$ cat src/rtl/temporizer_pkg.sv
// Shared types and constants for the temporizer countdown controller.
package temporizer_pkg;

    typedef enum logic [1:0] {
        ST_IDLE  = 2'd0,
        ST_RUN   = 2'd1,
        ST_PAUSE = 2'd2,
        ST_DONE  = 2'd3
    } state_e;

    typedef logic [3:0] bcd_t;

    typedef struct packed {
        bcd_t mm_t;
        bcd_t mm_u;
        bcd_t ss_t;
        bcd_t ss_u;
    } mmss_t;

    localparam bcd_t MAX_MM_TENS = 4'd9;
    localparam bcd_t MAX_SS_TENS = 4'd5;
    localparam bcd_t MAX_UNITS   = 4'd9;

    localparam mmss_t MMSS_ZERO = '0;
    localparam mmss_t MMSS_ONE  = 16'h0001;

endpackage

$ cat src/rtl/bcd_mmss_dec.sv
// Combinational MM:SS BCD decrement, 00:01 detect and digit-range check.
module bcd_mmss_dec
    import temporizer_pkg::*;
(
    input  mmss_t val_i,
    output mmss_t dec_o,
    output logic  is_one_o,
    output logic  valid_o
);

    always_comb begin
        dec_o = val_i;
        if (val_i.ss_u != 4'd0) begin
            dec_o.ss_u = val_i.ss_u - 4'd1;
        end else begin
            dec_o.ss_u = MAX_UNITS;
            if (val_i.ss_t != 4'd0) begin
                dec_o.ss_t = val_i.ss_t - 4'd1;
            end else begin
                dec_o.ss_t = MAX_SS_TENS;
                if (val_i.mm_u != 4'd0) begin
                    dec_o.mm_u = val_i.mm_u - 4'd1;
                end else begin
                    dec_o.mm_u = MAX_UNITS;
                    dec_o.mm_t = val_i.mm_t - 4'd1;
                end
            end
        end
    end

    assign is_one_o = (val_i == MMSS_ONE);

    assign valid_o = (val_i.mm_t <= MAX_MM_TENS) &&
                     (val_i.mm_u <= MAX_UNITS) &&
                     (val_i.ss_t <= MAX_SS_TENS) &&
                     (val_i.ss_u <= MAX_UNITS);

endmodule

$ cat src/rtl/temporizer_ctrl.sv
// Countdown-timer FSM: start/pause/clear over BCD MM:SS with a timed alarm.
module temporizer_ctrl
    import temporizer_pkg::*;
#(
    parameter int unsigned ALARM_SECS = 10
) (
    input  logic       clk,
    input  logic       rst_n,
    input  logic       sec_in,
    input  logic       btn_start,
    input  logic       btn_stop,
    input  logic       btn_clear,
    input  logic       set_en,
    input  logic [7:0] set_mm,
    input  logic [7:0] set_ss,
    output logic [7:0] mm,
    output logic [7:0] ss,
    output logic [1:0] state,
    output logic       alarm,
    output logic       done_pulse,
    output logic       load_err
);

    localparam logic [7:0] ALARM_LAST = 8'(ALARM_SECS - 1);

    state_e     state_q;
    mmss_t      val_q;
    logic       sec_q;
    logic       alarm_q;
    logic       done_q;
    logic       err_q;
    logic [7:0] cnt_q;

    mmss_t dec_in;
    mmss_t dec_val;
    logic  is_one;
    logic  valid;
    logic  tick;
    logic  nonzero;

    // A load consumes the tick, so one decoder serves both roles.
    assign dec_in  = set_en ? mmss_t'({set_mm, set_ss}) : val_q;
    assign tick    = sec_in & ~sec_q;
    assign nonzero = (val_q != MMSS_ZERO);

    bcd_mmss_dec u_dec (
        .val_i    (dec_in),
        .dec_o    (dec_val),
        .is_one_o (is_one),
        .valid_o  (valid)
    );

    always_ff @(posedge clk or negedge rst_n) begin
        if (!rst_n) begin
            sec_q   <= 1'b1;
            state_q <= ST_IDLE;
            val_q   <= MMSS_ZERO;
            alarm_q <= 1'b0;
            done_q  <= 1'b0;
            err_q   <= 1'b0;
            cnt_q   <= 8'd0;
        end else begin
            sec_q  <= sec_in;
            done_q <= 1'b0;
            err_q  <= 1'b0;
            unique case (state_q)
                ST_IDLE: begin
                    if (btn_clear) begin
                        val_q <= MMSS_ZERO;
                    end else if (btn_stop) begin
                        state_q <= ST_IDLE;
                    end else if (btn_start) begin
                        if (nonzero) state_q <= ST_RUN;
                    end else if (set_en) begin
                        if (valid) val_q <= dec_in;
                        else       err_q <= 1'b1;
                    end
                end
                ST_RUN: begin
                    if (btn_clear) begin
                        state_q <= ST_IDLE;
                        val_q   <= MMSS_ZERO;
                    end else if (btn_stop) begin
                        state_q <= ST_PAUSE;
                    end else if (btn_start) begin
                        state_q <= ST_RUN;
                    end else if (set_en) begin
                        err_q <= ~valid;
                    end else if (tick) begin
                        val_q <= dec_val;
                        if (is_one) begin
                            state_q <= ST_DONE;
                            done_q  <= 1'b1;
                            alarm_q <= 1'b1;
                            cnt_q   <= 8'd0;
                        end
                    end
                end
                ST_PAUSE: begin
                    if (btn_clear) begin
                        state_q <= ST_IDLE;
                        val_q   <= MMSS_ZERO;
                    end else if (btn_stop) begin
                        state_q <= ST_PAUSE;
                    end else if (btn_start) begin
                        if (nonzero) state_q <= ST_RUN;
                    end else if (set_en) begin
                        if (valid) val_q <= dec_in;
                        else       err_q <= 1'b1;
                    end
                end
                ST_DONE: begin
                    if (btn_clear || btn_start) begin
                        state_q <= ST_IDLE;
                        alarm_q <= 1'b0;
                        cnt_q   <= 8'd0;
                    end else if (btn_stop) begin
                        state_q <= ST_DONE;
                    end else if (set_en) begin
                        err_q <= ~valid;
                    end else if (tick) begin
                        if (cnt_q == ALARM_LAST) begin
                            state_q <= ST_IDLE;
                            alarm_q <= 1'b0;
                            cnt_q   <= 8'd0;
                        end else begin
                            cnt_q <= cnt_q + 8'd1;
                        end
                    end
                end
                default: state_q <= ST_IDLE;
            endcase
        end
    end

    assign mm         = {val_q.mm_t, val_q.mm_u};
    assign ss         = {val_q.ss_t, val_q.ss_u};
    assign state      = state_q;
    assign alarm      = alarm_q;
    assign done_pulse = done_q;
    assign load_err   = err_q;

endmodule

$ cat config.mk
export PLATFORM = ihp-sg13g2
export DESIGN_NAME = temporizer_ctrl
export DESIGN_NICKNAME = d
export VERILOG_FILES = /design/src/rtl/temporizer_pkg.sv /design/src/rtl/bcd_mmss_dec.sv /design/src/rtl/temporizer_ctrl.sv
export SDC_FILE = /design/constraint.sdc
export NUM_CORES = 1
export LEC_CHECK = 0
export BUFFER_PORTS_ARGS = -buffer_cell sg13g2_buf_1
export CORE_UTILIZATION = 35
export CTS_CLUSTER_DIAMETER = 30
export DETAILED_ROUTE_END_ITERATION = 8
export GPL_ROUTABILITY_DRIVEN = 0
export MAX_ROUTING_LAYER = Metal4
export PLACE_DENSITY = 0.6
export SETUP_SLACK_MARGIN = 0.1
export SYNTH_ARGS = -nofsm -noshare
export SYNTH_HDL_FRONTEND = slang
export SYNTH_SLANG_ARGS = --single-unit
$ cat constraint.sdc
create_clock -name clk -period 3.5 [get_ports clk]
set_input_delay 0.35 -clock clk [delete_from_list [all_inputs] [get_ports clk]]
set_output_delay 0.35 -clock clk [all_outputs]
set_load 0.05 [all_outputs]
Word level (Yosys, flattened, before mapping)
Index checks and enable logic that the tools add are counted.
Cells by class
  magnitude comparators: 4
  bitwise gates (word level): 3
  reduce and logical (&&, ||, !) cells: 16
  equal/unequal tests: 30
  mux-type cells: 79
  $add $sub $neg: 5
Operators with widths (count)
  16-bit two-way mux: 11
  8-bit two-way mux: 12
  2-bit two-way mux: 17
  16-bit one-hot mux with 2 select lines: 1
  1-bit two-way mux: 29
  3-bit != test, second input constant: 8
  16-bit by 1-bit == test with 1-bit output, second input constant: 1
  4-bit two-way mux: 4
  8-bit one-hot mux with 2 select lines: 1
  16-bit nonzero test: 1
  4-bit by 1-bit subtractor with 4-bit output, second input constant: 4
  5-bit != test, second input constant: 3
  2-bit != test, second input constant: 7
  4-bit <= comparator, second input constant: 3
  12-bit two-way mux: 1
  4-bit != test, second input constant: 3
  4-bit nonzero test: 3
  11-bit AND reduction: 1
  10-bit AND reduction: 1
  9-bit AND reduction: 1
  8-bit by 1-bit adder with 8-bit output, second input constant: 1
  8-bit by 4-bit == test with 1-bit output, second input constant: 1
  2-bit one-hot mux with 4 select lines: 1
  7-bit AND reduction: 1
  other kinds (14): 21
Word-level totals
  input port bits: 23
  output and inout bits: 21
  bits in registers: 30
  logic and storage cells: 147

Depth between registers and ports, before layout
Gate-level depths: netlist (run 1).
  depth after elaboration: 11
  gate-level depth with buffers: 10
  mapped depth without buffers: 7

Modules after synthesis
A second synthesis (run 1) with hierarchy kept.
Second synthesis, totals
  cell total of the unflattened synthesis: 260
  area, all modules: 3951.6 µm²
By module, submodules not included
  temporizer_ctrl: area an instance 3418.2 µm², instances 1, cells an instance 210, sequential area each 1469.7 µm²
  bcd_mmss_dec: area an instance 533.4 µm², instances 1, cells an instance 50, sequential area each 0.0 µm²

Worst setup path before layout (run 1)
Ideal clock, no wire load.
  path type: flip-flop to flip-flop
  start point: register state_q[0], in the netlist state[0]
  end point: register val_q, in the netlist mm[4]
  stages on the path, launching flop included: 10
  buffers on the path: 2
  required time: 3374 ps
  setup time: 126 ps
  data arrival time: 1441 ps
  path slack: 1932 ps
  period minus slack after synthesis: 1568 ps
  cell sequence: dfrbpq_1 buf_4 nand2b_1 or4_1 or4_1 buf_4 or2_1 a21o_1 nand3_1 nand3_1
On the way
  word-level cells in the longest chain between the ends: 4
  elaborated cells on any way between the ends: 15
  classes of those cells: eq/ne: 10; mux: 1; reduce/logical: 4
Ends and longest elaborated chain
  start: declaration: line temporizer_ctrl.sv:26  | state_e state_q;
  start signal: assignment: line temporizer_ctrl.sv:56  | state_q <= ST_IDLE;
  start signal: assignment: line temporizer_ctrl.sv:71  | state_q <= ST_IDLE;
  start signal: assignment: line temporizer_ctrl.sv:73  | if (nonzero) state_q <= ST_RUN;
  2-bit == test or 2-bit zero test (tied branches): line temporizer_ctrl.sv:66  | unique case (state_q)
  2-bit OR reduction (no source line)
  3-bit by 1-bit != test with 1-bit output (no source line), or another cell as far along
  9-bit AND reduction (no source line)
  end signal: assignment: line temporizer_ctrl.sv:75  | if (valid) val_q <= dec_in;
  end signal: assignment: line temporizer_ctrl.sv:90  | val_q <= dec_val;
  end signal: assignment: line temporizer_ctrl.sv:108  | if (valid) val_q <= dec_in;
  end: declaration: line temporizer_ctrl.sv:27  | mmss_t val_q;
Parallel ways exist; a longest one is shown, timed or not.
A chain may end at the register's enable or synchronous reset.

Worst setup path after layout (run 1)
  start point: input set_en
  end point: register val_q, in the netlist ss[5]
On the way
  word-level cells in the longest chain between the ends: 10
  elaborated cells on any way between the ends: 28
  classes of those cells: add/sub: 1; order compare: 4; eq/ne: 3; mux: 14; reduce/logical: 6
Ends and longest elaborated chain
  start: declaration: line temporizer_ctrl.sv:13  | input logic set_en,
  16-bit two-way mux: line temporizer_ctrl.sv:42  | assign dec_in = set_en ? mmss_t'({set_mm, set_ss}) : val_q;
  4-bit by 1-bit subtractor with 4-bit output or 4-bit nonzero test (tied branches): line bcd_mmss_dec.sv:18, bcd_mmss_dec.sv:17
  4-bit two-way mux: line bcd_mmss_dec.sv:17  | if (val_i.ss_t != 4'd0) begin
  12-bit two-way mux: line bcd_mmss_dec.sv:13  | if (val_i.ss_u != 4'd0) begin
  16-bit two-way mux: line temporizer_ctrl.sv:89  | end else if (tick) begin
  16-bit two-way mux: line temporizer_ctrl.sv:87  | end else if (set_en) begin
  16-bit two-way mux: line temporizer_ctrl.sv:85  | end else if (btn_start) begin
  16-bit two-way mux: line temporizer_ctrl.sv:83  | end else if (btn_stop) begin
  16-bit two-way mux: line temporizer_ctrl.sv:80  | if (btn_clear) begin
  16-bit one-hot mux with 2 select lines: line temporizer_ctrl.sv:66
Parallel ways exist; a longest one is shown, timed or not. The select of a mux whose other input is x is not followed.

==> results of run 1 <==
-- state kept, by name, indices dropped and copies added (netlist names) --
signal / flops
mm: 8
ss: 8
sec_q: 1
load_err: 1
alarm: 1
state: 2
done_pulse: 1
cnt_q: 8
-- cells by family after synthesis --
group           Yosys count  synth area share (%)
buf+inv                  25                  5.43
simple gates            138                  30.9
flops                    30                  36.4
xor+xnor                  6                  2.15
compound gates           74                  17.9
mux                      16                  7.18
-- report_power, final --
group,internal [uW],switching [uW]
registers,483,11.4
clock network,95.6,90.2
logic,47.6,93.3
total,626,195
-- worst max-delay path, cell delays in order --
cell      delay, ns
buf_1          0.09
buf_1          0.15
buf_1          0.18
buf_1          0.22
mux2_1         0.24
a221oi_1       0.28
a22oi_1        0.29
or2_1          0.23
a21oi_1        0.11
a21o_1         0.09
-- worst max-delay path by stage --
stage | start | endpoint | slack (ns)
final | set_en | ss[5] | 1.38
after global routing | set_en | ss[4] | 1.23
after CTS | set_en | ss[5] | 1.44
after detailed placement | set_en | ss[5] | 1.21
after global placement | set_en | ss[5] | 1.35
after floorplan | state[0] | mm[4] | 1.93
-- metrics by stage --
| stage | hold slack, ns | total power (uW) | instance area, sq um | setup WS [ns] |
|---|---|---|---|---|
| floorplan | 0.277 | 598 | 4040 | 1.93 |
| global placement | 0.303 | 640 | 4330 | 1.35 |
| detailed placement | 0.306 | 640 | 4330 | 1.21 |
| CTS | 0.258 | 825 | 4470 | 1.44 |
| global route | 0.252 | 857 | 4470 | 1.23 |
| finish | 0.257 | 822 | 4470 | 1.38 |
-- area by class of cell --
type | count | area [sq um]
clock buffer | 9 | 131
multi-input combinational | 234 | 2350
clock inverter | 2 | 10.9
sequential | 30 | 1470
inverter | 11 | 61.7
fill | 754 | 6860
timing repair buffer | 61 | 443
-- metal layers --
layer	global-route usage, %	vias up
Metal1	-	1159
Metal2	15.6	1028
Metal3	10.6	42
Metal4	0.0922	0
Metal5	-	-
-- layout by cell type (no fill, tap or decap), drive strengths merged, types with 12 or more instances in the layout --
master,Yosys,routed
nor2,28,28
a21oi,17,17
o21ai,38,38
or2,13,13
inv,11,13
nor3,12,12
dfrbpq,30,30
buf,14,70
nand2,24,24
nor4,12,12
mux2,16,16
==> metrics, run 1 <==
status=complete, no violations; CTS sink cnt=30; drt pass-1 iters=4; Metal2 WL=4530 microns; root buf cell=buf_4; Final min period=2.12 ns; overall die height=142 microns; hold buffer count at cts=0; mean area per synthesized cell=14.0 sq um; leak pwr=0.439 uW; number of global-route vias before repair=2333; Clk pin slew, worst setup/hold paths=0.04 ns; num ports=44; Row Count=28; Tot GR Track Use=8.94%; CORE AREA=11300 sq um; DIE AREA=20300 sq um; Clk Latency, worst-skew pair=0.23 ns; CTS H-tree depth=3; CP required=3.61 ns; synth top area cells=dfrbpq_1, o21ai_1, mux2_1; top-area cell type share of the netlist area=36.4%; initial detailed-routing violation count=199; number of max-cap violations=0; WP data arrival=2.23 ns; Sum Neg Setup Slack=0 ns; antenna violations before repair=0; hold_sp=sec_in; Critical Path End Type=register; Hold Path Cell Cnt=2; R2R Path Start=ss[4]; ys flop type=dfrbpq_1; Vias=2229; share of cells above drive strength 1=4.03%; top layer in use=Metal4; fin nets=370; worst min path class=in -> reg; Crit Path Class=in -> reg; DRT Wirelength=8990 microns; commonest cells in the netlist=o21ai_1, dfrbpq_1, nor2_1; Metal3 WL post-DR=4250 microns; # diodes=0; DR vias/cell=6.42; GRT overflow=0; Relative slew margins=83.4%; sequential element share of the synthesized area=36.4%; worst hold endpoint=sec_q; CTS buffer count=9; CTS resizes=0; worst-margin pin slew=0.417 ns; global-route wire length before repair=14500 microns; synthesis-stage register bit count=30; RSZ-0062 raised after global routing=false; clk_skew=0.00728 ns; buffers added on ports=43; Die X=142 microns; area leader, netlist=dfrbpq_1; Post-Syn Area=4040 sq um; Slew Viols, Final=0; Max FO, Critical Path=8; reg-to-reg critical path endpoint=mm[5]; area grow syn2layout=10.5%; Power Density=184 nW/um^2; DP HPWL=7170 microns; clock buffer depth=2; Post-Syn Instances=289; Initial Utilization=35.7%; Detail Route Antenna Nets=0; CTS tree=built; Yosys cell types=33; Setup-failing EPs final=0; Yosys warning count=1; peak supply drop=1.52 mV; Inst Count DP=336; top-count cell post-synth=o21ai_1; Core Util, Final=39.4%; R2R depth=7; fmax=472 MHz; Metal4 Wirelength=207 microns; DRC Markers=0; Setup Buffers After CTS=0; non-filler cells, final=347; type of origin of the critical path=input pin; routed len/inst=25.9 microns; n_taps=0; max-fanout violation count=0; endpoints failing hold=0; Final period util=60.5%; largest net degree at the start of global routing=9; reg2reg setup slack=1.76 ns; syn_nets=312
(Power assumes the default switching activity.)
==> run 2, diff against run 1 <==
clock period = 2.1 ns   (was 3.5 ns; I/O delays follow)
==> metrics, run 2 (synthesis results as in run 1) <==
status=complete, no violations; CTS H-tree depth=3 (unchanged); drt pass-1 iters=4 (unchanged); Max FO, Critical Path=6 (-2); buffers added on ports=43 (unchanged); CORE AREA=11300 sq um (unchanged); area grow syn2layout=11.3%; non-filler cells, final=351 (+1.2%); type of origin of the critical path=register; worst min path class=in -> reg; Vias=2216 (-0.58%); endpoints failing hold=0 (unchanged); CTS tree=built; clk_skew=0.0101 ns (+0.00279 ns); Relative slew margins=81.8% (-1.5 points); slowest stage delay, CP=0.41 ns (+0.12 ns); antenna violations before repair=0 (unchanged); n_taps=0 (unchanged); number of max-cap violations=0 (unchanged); Logic pwr share=17.4% (+0.2 points); commonest non-fill, non-tap cell in the layout=buf_1; CTS resizes=0 (unchanged); Final min period=1.71 ns; GRT overflow=0 (unchanged); switch share=23.4% (-0.29 points); RSZ-0062 raised after global routing=false; root buf cell=buf_4; routed len/inst=25.4 microns (-1.9%); largest net degree at the start of global routing=9 (unchanged); crit path cell chain=nor4_1 > a22oi_1 > or4_1 > or2_1 > a21o_1 > nand3_1 > nand3_1; global-route wire length before repair=14200 microns (-2.2%); Final period util=81.5%; Initial Utilization=35.7% (unchanged); Metal2 WL=4410 microns (-2.6%); Power Density=304 nW/um^2 (+65%); fmax=584 MHz; Crit-path slowest cell=nor4_1; Critical Path End Type=register; hold buffer count at cts=0 (unchanged); # diodes=0 (unchanged); leak pwr=0.436 uW (-0.78%); Crit Path Class=reg -> reg; num ports=44 (unchanged); DP HPWL=7150 microns (-0.24%); Inst Count DP=340 (+1.2%); WP data arrival=1.81 ns (-0.42 ns); initial detailed-routing violation count=148 (-26%); clock buffer depth=2 (unchanged); max-fanout violation count=0 (unchanged); DRT Wirelength=8920 microns (-0.72%); CP required=2.20 ns (-1.41 ns); pre-CTS setup slack=0.315 ns (-0.898 ns); Slew Viols, Final=0 (unchanged); Setup-failing EPs final=0 (unchanged); Detail Route Antenna Nets=0 (unchanged); worst hold slack=0.121 ns (-0.136 ns); Internal=1050 uW (+67%); Setup Buffers After CTS=0 (unchanged); most frequent cells in the layout=buf_1, o21ai_1, dfrbpq_1; overall die height=142 microns (unchanged); DRC Markers=0 (unchanged); Clk Latency, worst-skew pair=0.23 ns (about the same); Metal4 Wirelength=180 microns (-13%); Final Worst Setup Slack=0.388 ns (-0.994 ns); Most Frequent Cell on Critical Path=nand3_1; CTS sink cnt=30 (unchanged); worst-margin pin slew=0.455 ns (+0.0388 ns); top layer in use=Metal4; Clock power frac=22.4% (-0.3 points); Clk pin slew, worst setup/hold paths=0.04 ns (about the same); Tot GR Track Use=8.78% (-0.16 points); DR vias/cell=6.31 (-1.7%); number of global-route vias before repair=2339 (+0.26%); Sum Neg Setup Slack=0 ns (unchanged); CTS buffer count=9 (unchanged); Metal3 WL post-DR=4330 microns (+1.9%); Psw=320 uW (+64%); fin nets=374 (+1.1%); Die X=142 microns (unchanged); part of the power in registers=60.2% (about the same); share of cells above drive strength 1=4.27% (+0.24 points); Row Count=28 (unchanged); peak supply drop=3.43 mV (+130%); DIE AREA=20300 sq um (unchanged)
run 2: power by group through the flow:
stage / clock network, uW / registers [uW] / logic (uW)
final: 306 / 823 / 237
after global routing: 340 / 826 / 262
after CTS: 316 / 823 / 238
after detailed placement: 0 / 832 / 236
after global placement: 0 / 831 / 237
after floorplan: 0 / 870 / 126
run 2: cell type report:
| cell class | instances | area (sq um) |
|---|---|---|
| clock buffer | 9 | 131 |
| clock inverter | 2 | 10.9 |
| inverter | 11 | 61.7 |
| fill | 756 | 6830 |
| timing repair buffer | 65 | 474 |
| multi-input combinational | 234 | 2350 |
| sequential | 30 | 1470 |
run 2: critical path, delay by kind of cell (launching register included):
family | cells | cell delay, ns
AOI/OAI and AO/OA | 2 | 0.35
DFF | 1 | 0.23
and+or+nand+nor | 5 | 1.01
run 2: final timing paths:
check | depth (start not counted) | slack (ns) | to | startpoint
worst max-delay path | 7 | 0.39 | mm[4] | ss[4]
worst min-delay path | 2 | 0.12 | sec_q | sec_in
worst max register to register | 7 | 0.39 | mm[4] | ss[4]
worst min register to register | 2 | 0.32 | ss[1] | ss[1]
max in group asynchronous | 3 | 1.31 | mm[3] | rst_n
min in group asynchronous | 1 | 0.29 | cnt_q[5] | rst_n
run 2: stage by stage:
stage | area, sq um | power, uW | util, %
2_1_floorplan | 4040 | 996 | -
3_3_place_gp | 4360 | 1070 | 38.5
3_5_place_dp | 4360 | 1070 | 38.5
4_1_cts | 4500 | 1380 | 39.7
5_1_grt | 4500 | 1430 | 39.7
6_report | 4500 | 1370 | 39.7
run 2: per-layer routing:
metal | vias to the layer above | global-route usage, %
Metal4 | 0 | 0.0692
Metal5 | - | -
Metal1 | 1166 | -
Metal3 | 39 | 10.7
Metal2 | 1011 | 15.0
==> run 3, diff against run 2 <==
clock period = 1.7 ns   (was 2.1 ns; I/O delays follow)
==> metrics, run 3 (synthesis results as in run 1) <==
status=complete, no violations; Die X=142 microns (unchanged); commonest non-fill, non-tap cell in the layout=buf_1; worst-margin pin slew=0.313 ns (-0.143 ns); most frequent cells in the layout=buf_1, o21ai_1, dfrbpq_1; Clk pin slew, worst setup/hold paths=0.04 ns (about the same); hold buffer count at cts=0 (unchanged); Power Density=368 nW/um^2 (+21%); Final period util=85.4% (+3.9 points); Metal4 Wirelength=160 microns (-11%); Metal3 WL post-DR=4110 microns (-5.1%); CP required=1.81 ns (-0.39 ns); Psw=393 uW (+23%); Detail Route Antenna Nets=0 (unchanged); number of max-cap violations=0 (unchanged); Register Area=1470 sq um (unchanged); leak pwr=0.433 uW (-0.76%); Final min period=1.45 ns (-0.260 ns); routed len/inst=24.5 microns (-3.7%); peak supply drop=2.86 mV (-17%); DRT Wirelength=8910 microns (-0.18%); DR vias/cell=6.20 (-1.8%); CTS tree=built; Inst Count DP=353 (+3.8%); Critical Path End Type=register; drt pass-1 iters=4 (unchanged); num ports=44 (unchanged); Logic pwr share=18.0% (+0.6 points); endpoints failing hold=0 (unchanged); number of global-route vias before repair=2318 (-0.90%); Vias=2256 (+1.8%); antenna violations before repair=0 (unchanged); Tot GR Track Use=8.64% (-0.14 points); Sum Neg Setup Slack=0 ns (unchanged); total power draw=1700 uW (+24%); n_taps=0 (unchanged); GRT overflow=0 (unchanged); Clock power frac=21.9% (-0.5 points); Initial Utilization=35.7% (unchanged); area grow syn2layout=14.1%; root buf cell=buf_4; global-route wire length before repair=14100 microns (-0.81%); switch share=23.2% (-0.26 points); overall die height=142 microns (unchanged); # diodes=0 (unchanged); fmax=689 MHz (+18%); Crit Path Class=reg -> reg; largest net degree at the start of global routing=9 (unchanged); DRC Markers=0 (unchanged); buffers added on ports=43 (unchanged); Max FO, Critical Path=4 (-2); CORE AREA=11300 sq um (unchanged); RSZ-0062 raised after global routing=false; Relative slew margins=87.5% (+5.7 points); type of origin of the critical path=register; worst min path class=in -> reg; initial detailed-routing violation count=171 (+16%); Setup-failing EPs final=0 (unchanged); max-fanout violation count=0 (unchanged); part of the power in registers=60.1% (about the same); area of the multi-input gates=2370 sq um (+0.54%); non-filler cells, final=364 (+3.7%); Layout fillers=739 (-2.2%); DP HPWL=7110 microns (-0.62%); WP data arrival=1.56 ns (-0.25 ns); CTS H-tree depth=3 (unchanged); CTS buffer count=9 (unchanged); fin nets=387 (+3.5%); DIE AREA=20300 sq um (unchanged); Clk Latency, worst-skew pair=0.23 ns (about the same); clk_skew=0.00513 ns (-0.00495 ns); Metal2 WL=4640 microns (+5.1%); Slew Viols, Final=0 (unchanged); CTS sink cnt=30 (unchanged); clock buffer depth=2 (unchanged); Row Count=28 (unchanged); Internal=1300 uW (+25%); share of cells above drive strength 1=5.49% (+1.2 points)
## run 3: metrics by stage
step                instance area, sq um  hold slack (ns)  util [%]  setup slack (ns)
finish                              4610           0.0654      40.7             0.248
global route                        4610           0.0523      40.7             0.123
CTS                                 4600           0.0616      40.6             0.242
detailed placement                  4460            0.301      39.3            0.0754
global placement                    4460            0.294      39.3            0.0456
floorplan                           4040            0.221         -             0.132
## run 3: per-layer routing
layer	global-route usage (%)	share of wire (%)	up-vias
Metal5	-	0	-
Metal4	0	1.8	0
Metal3	9.99	46	39
Metal2	15.5	52	1022
Metal1	-	-	1195
## run 3: cell type report
class | count | area share (%)
multi-input combinational | 234 | 51.3
sequential | 30 | 31.9
timing repair buffer | 78 | 12.4
clock buffer | 9 | 2.83
inverter | 11 | 1.34
clock inverter | 2 | 0.236
## run 3: worst paths after layout
path,startpoint,end,slack [ns],cells after the start
min in group asynchronous,rst_n,cnt_q[5],0.29,1
worst min-delay path,sec_in,sec_q,0.07,2
max in group asynchronous,rst_n,ss[0],1.04,3
worst max-delay path,ss[1],ss[5],0.25,8
worst min register to register,ss[1],ss[1],0.31,2
worst max register to register,ss[1],ss[5],0.25,8
## run 3: critical path: stages (launching register included)
cell	delay [ns]
dfrbpq_1	0.19
mux2_1	0.16
or4_1	0.25
buf_1	0.10
or2_1	0.15
nor4_2	0.21
o21ai_1	0.08
a21oi_1	0.10
a21o_1	0.09
## run 3: what timing repair did
action                     CTS  global route
setup endpoints to repair    0             4
setup buffers                0             0
hold endpoints to repair     0             0
gates resized for setup      0             2
## run 3: power groups by stage
stage / Combinational [uW] / Sequential [uW] / Clock [uW]
2_1_floorplan: 156 / 1070 / 0
3_3_place_gp: 304 / 1030 / 0
3_5_place_dp: 302 / 1030 / 0
4_1_cts: 304 / 1020 / 378
5_1_grt: 335 / 1020 / 410
6_report: 305 / 1020 / 371
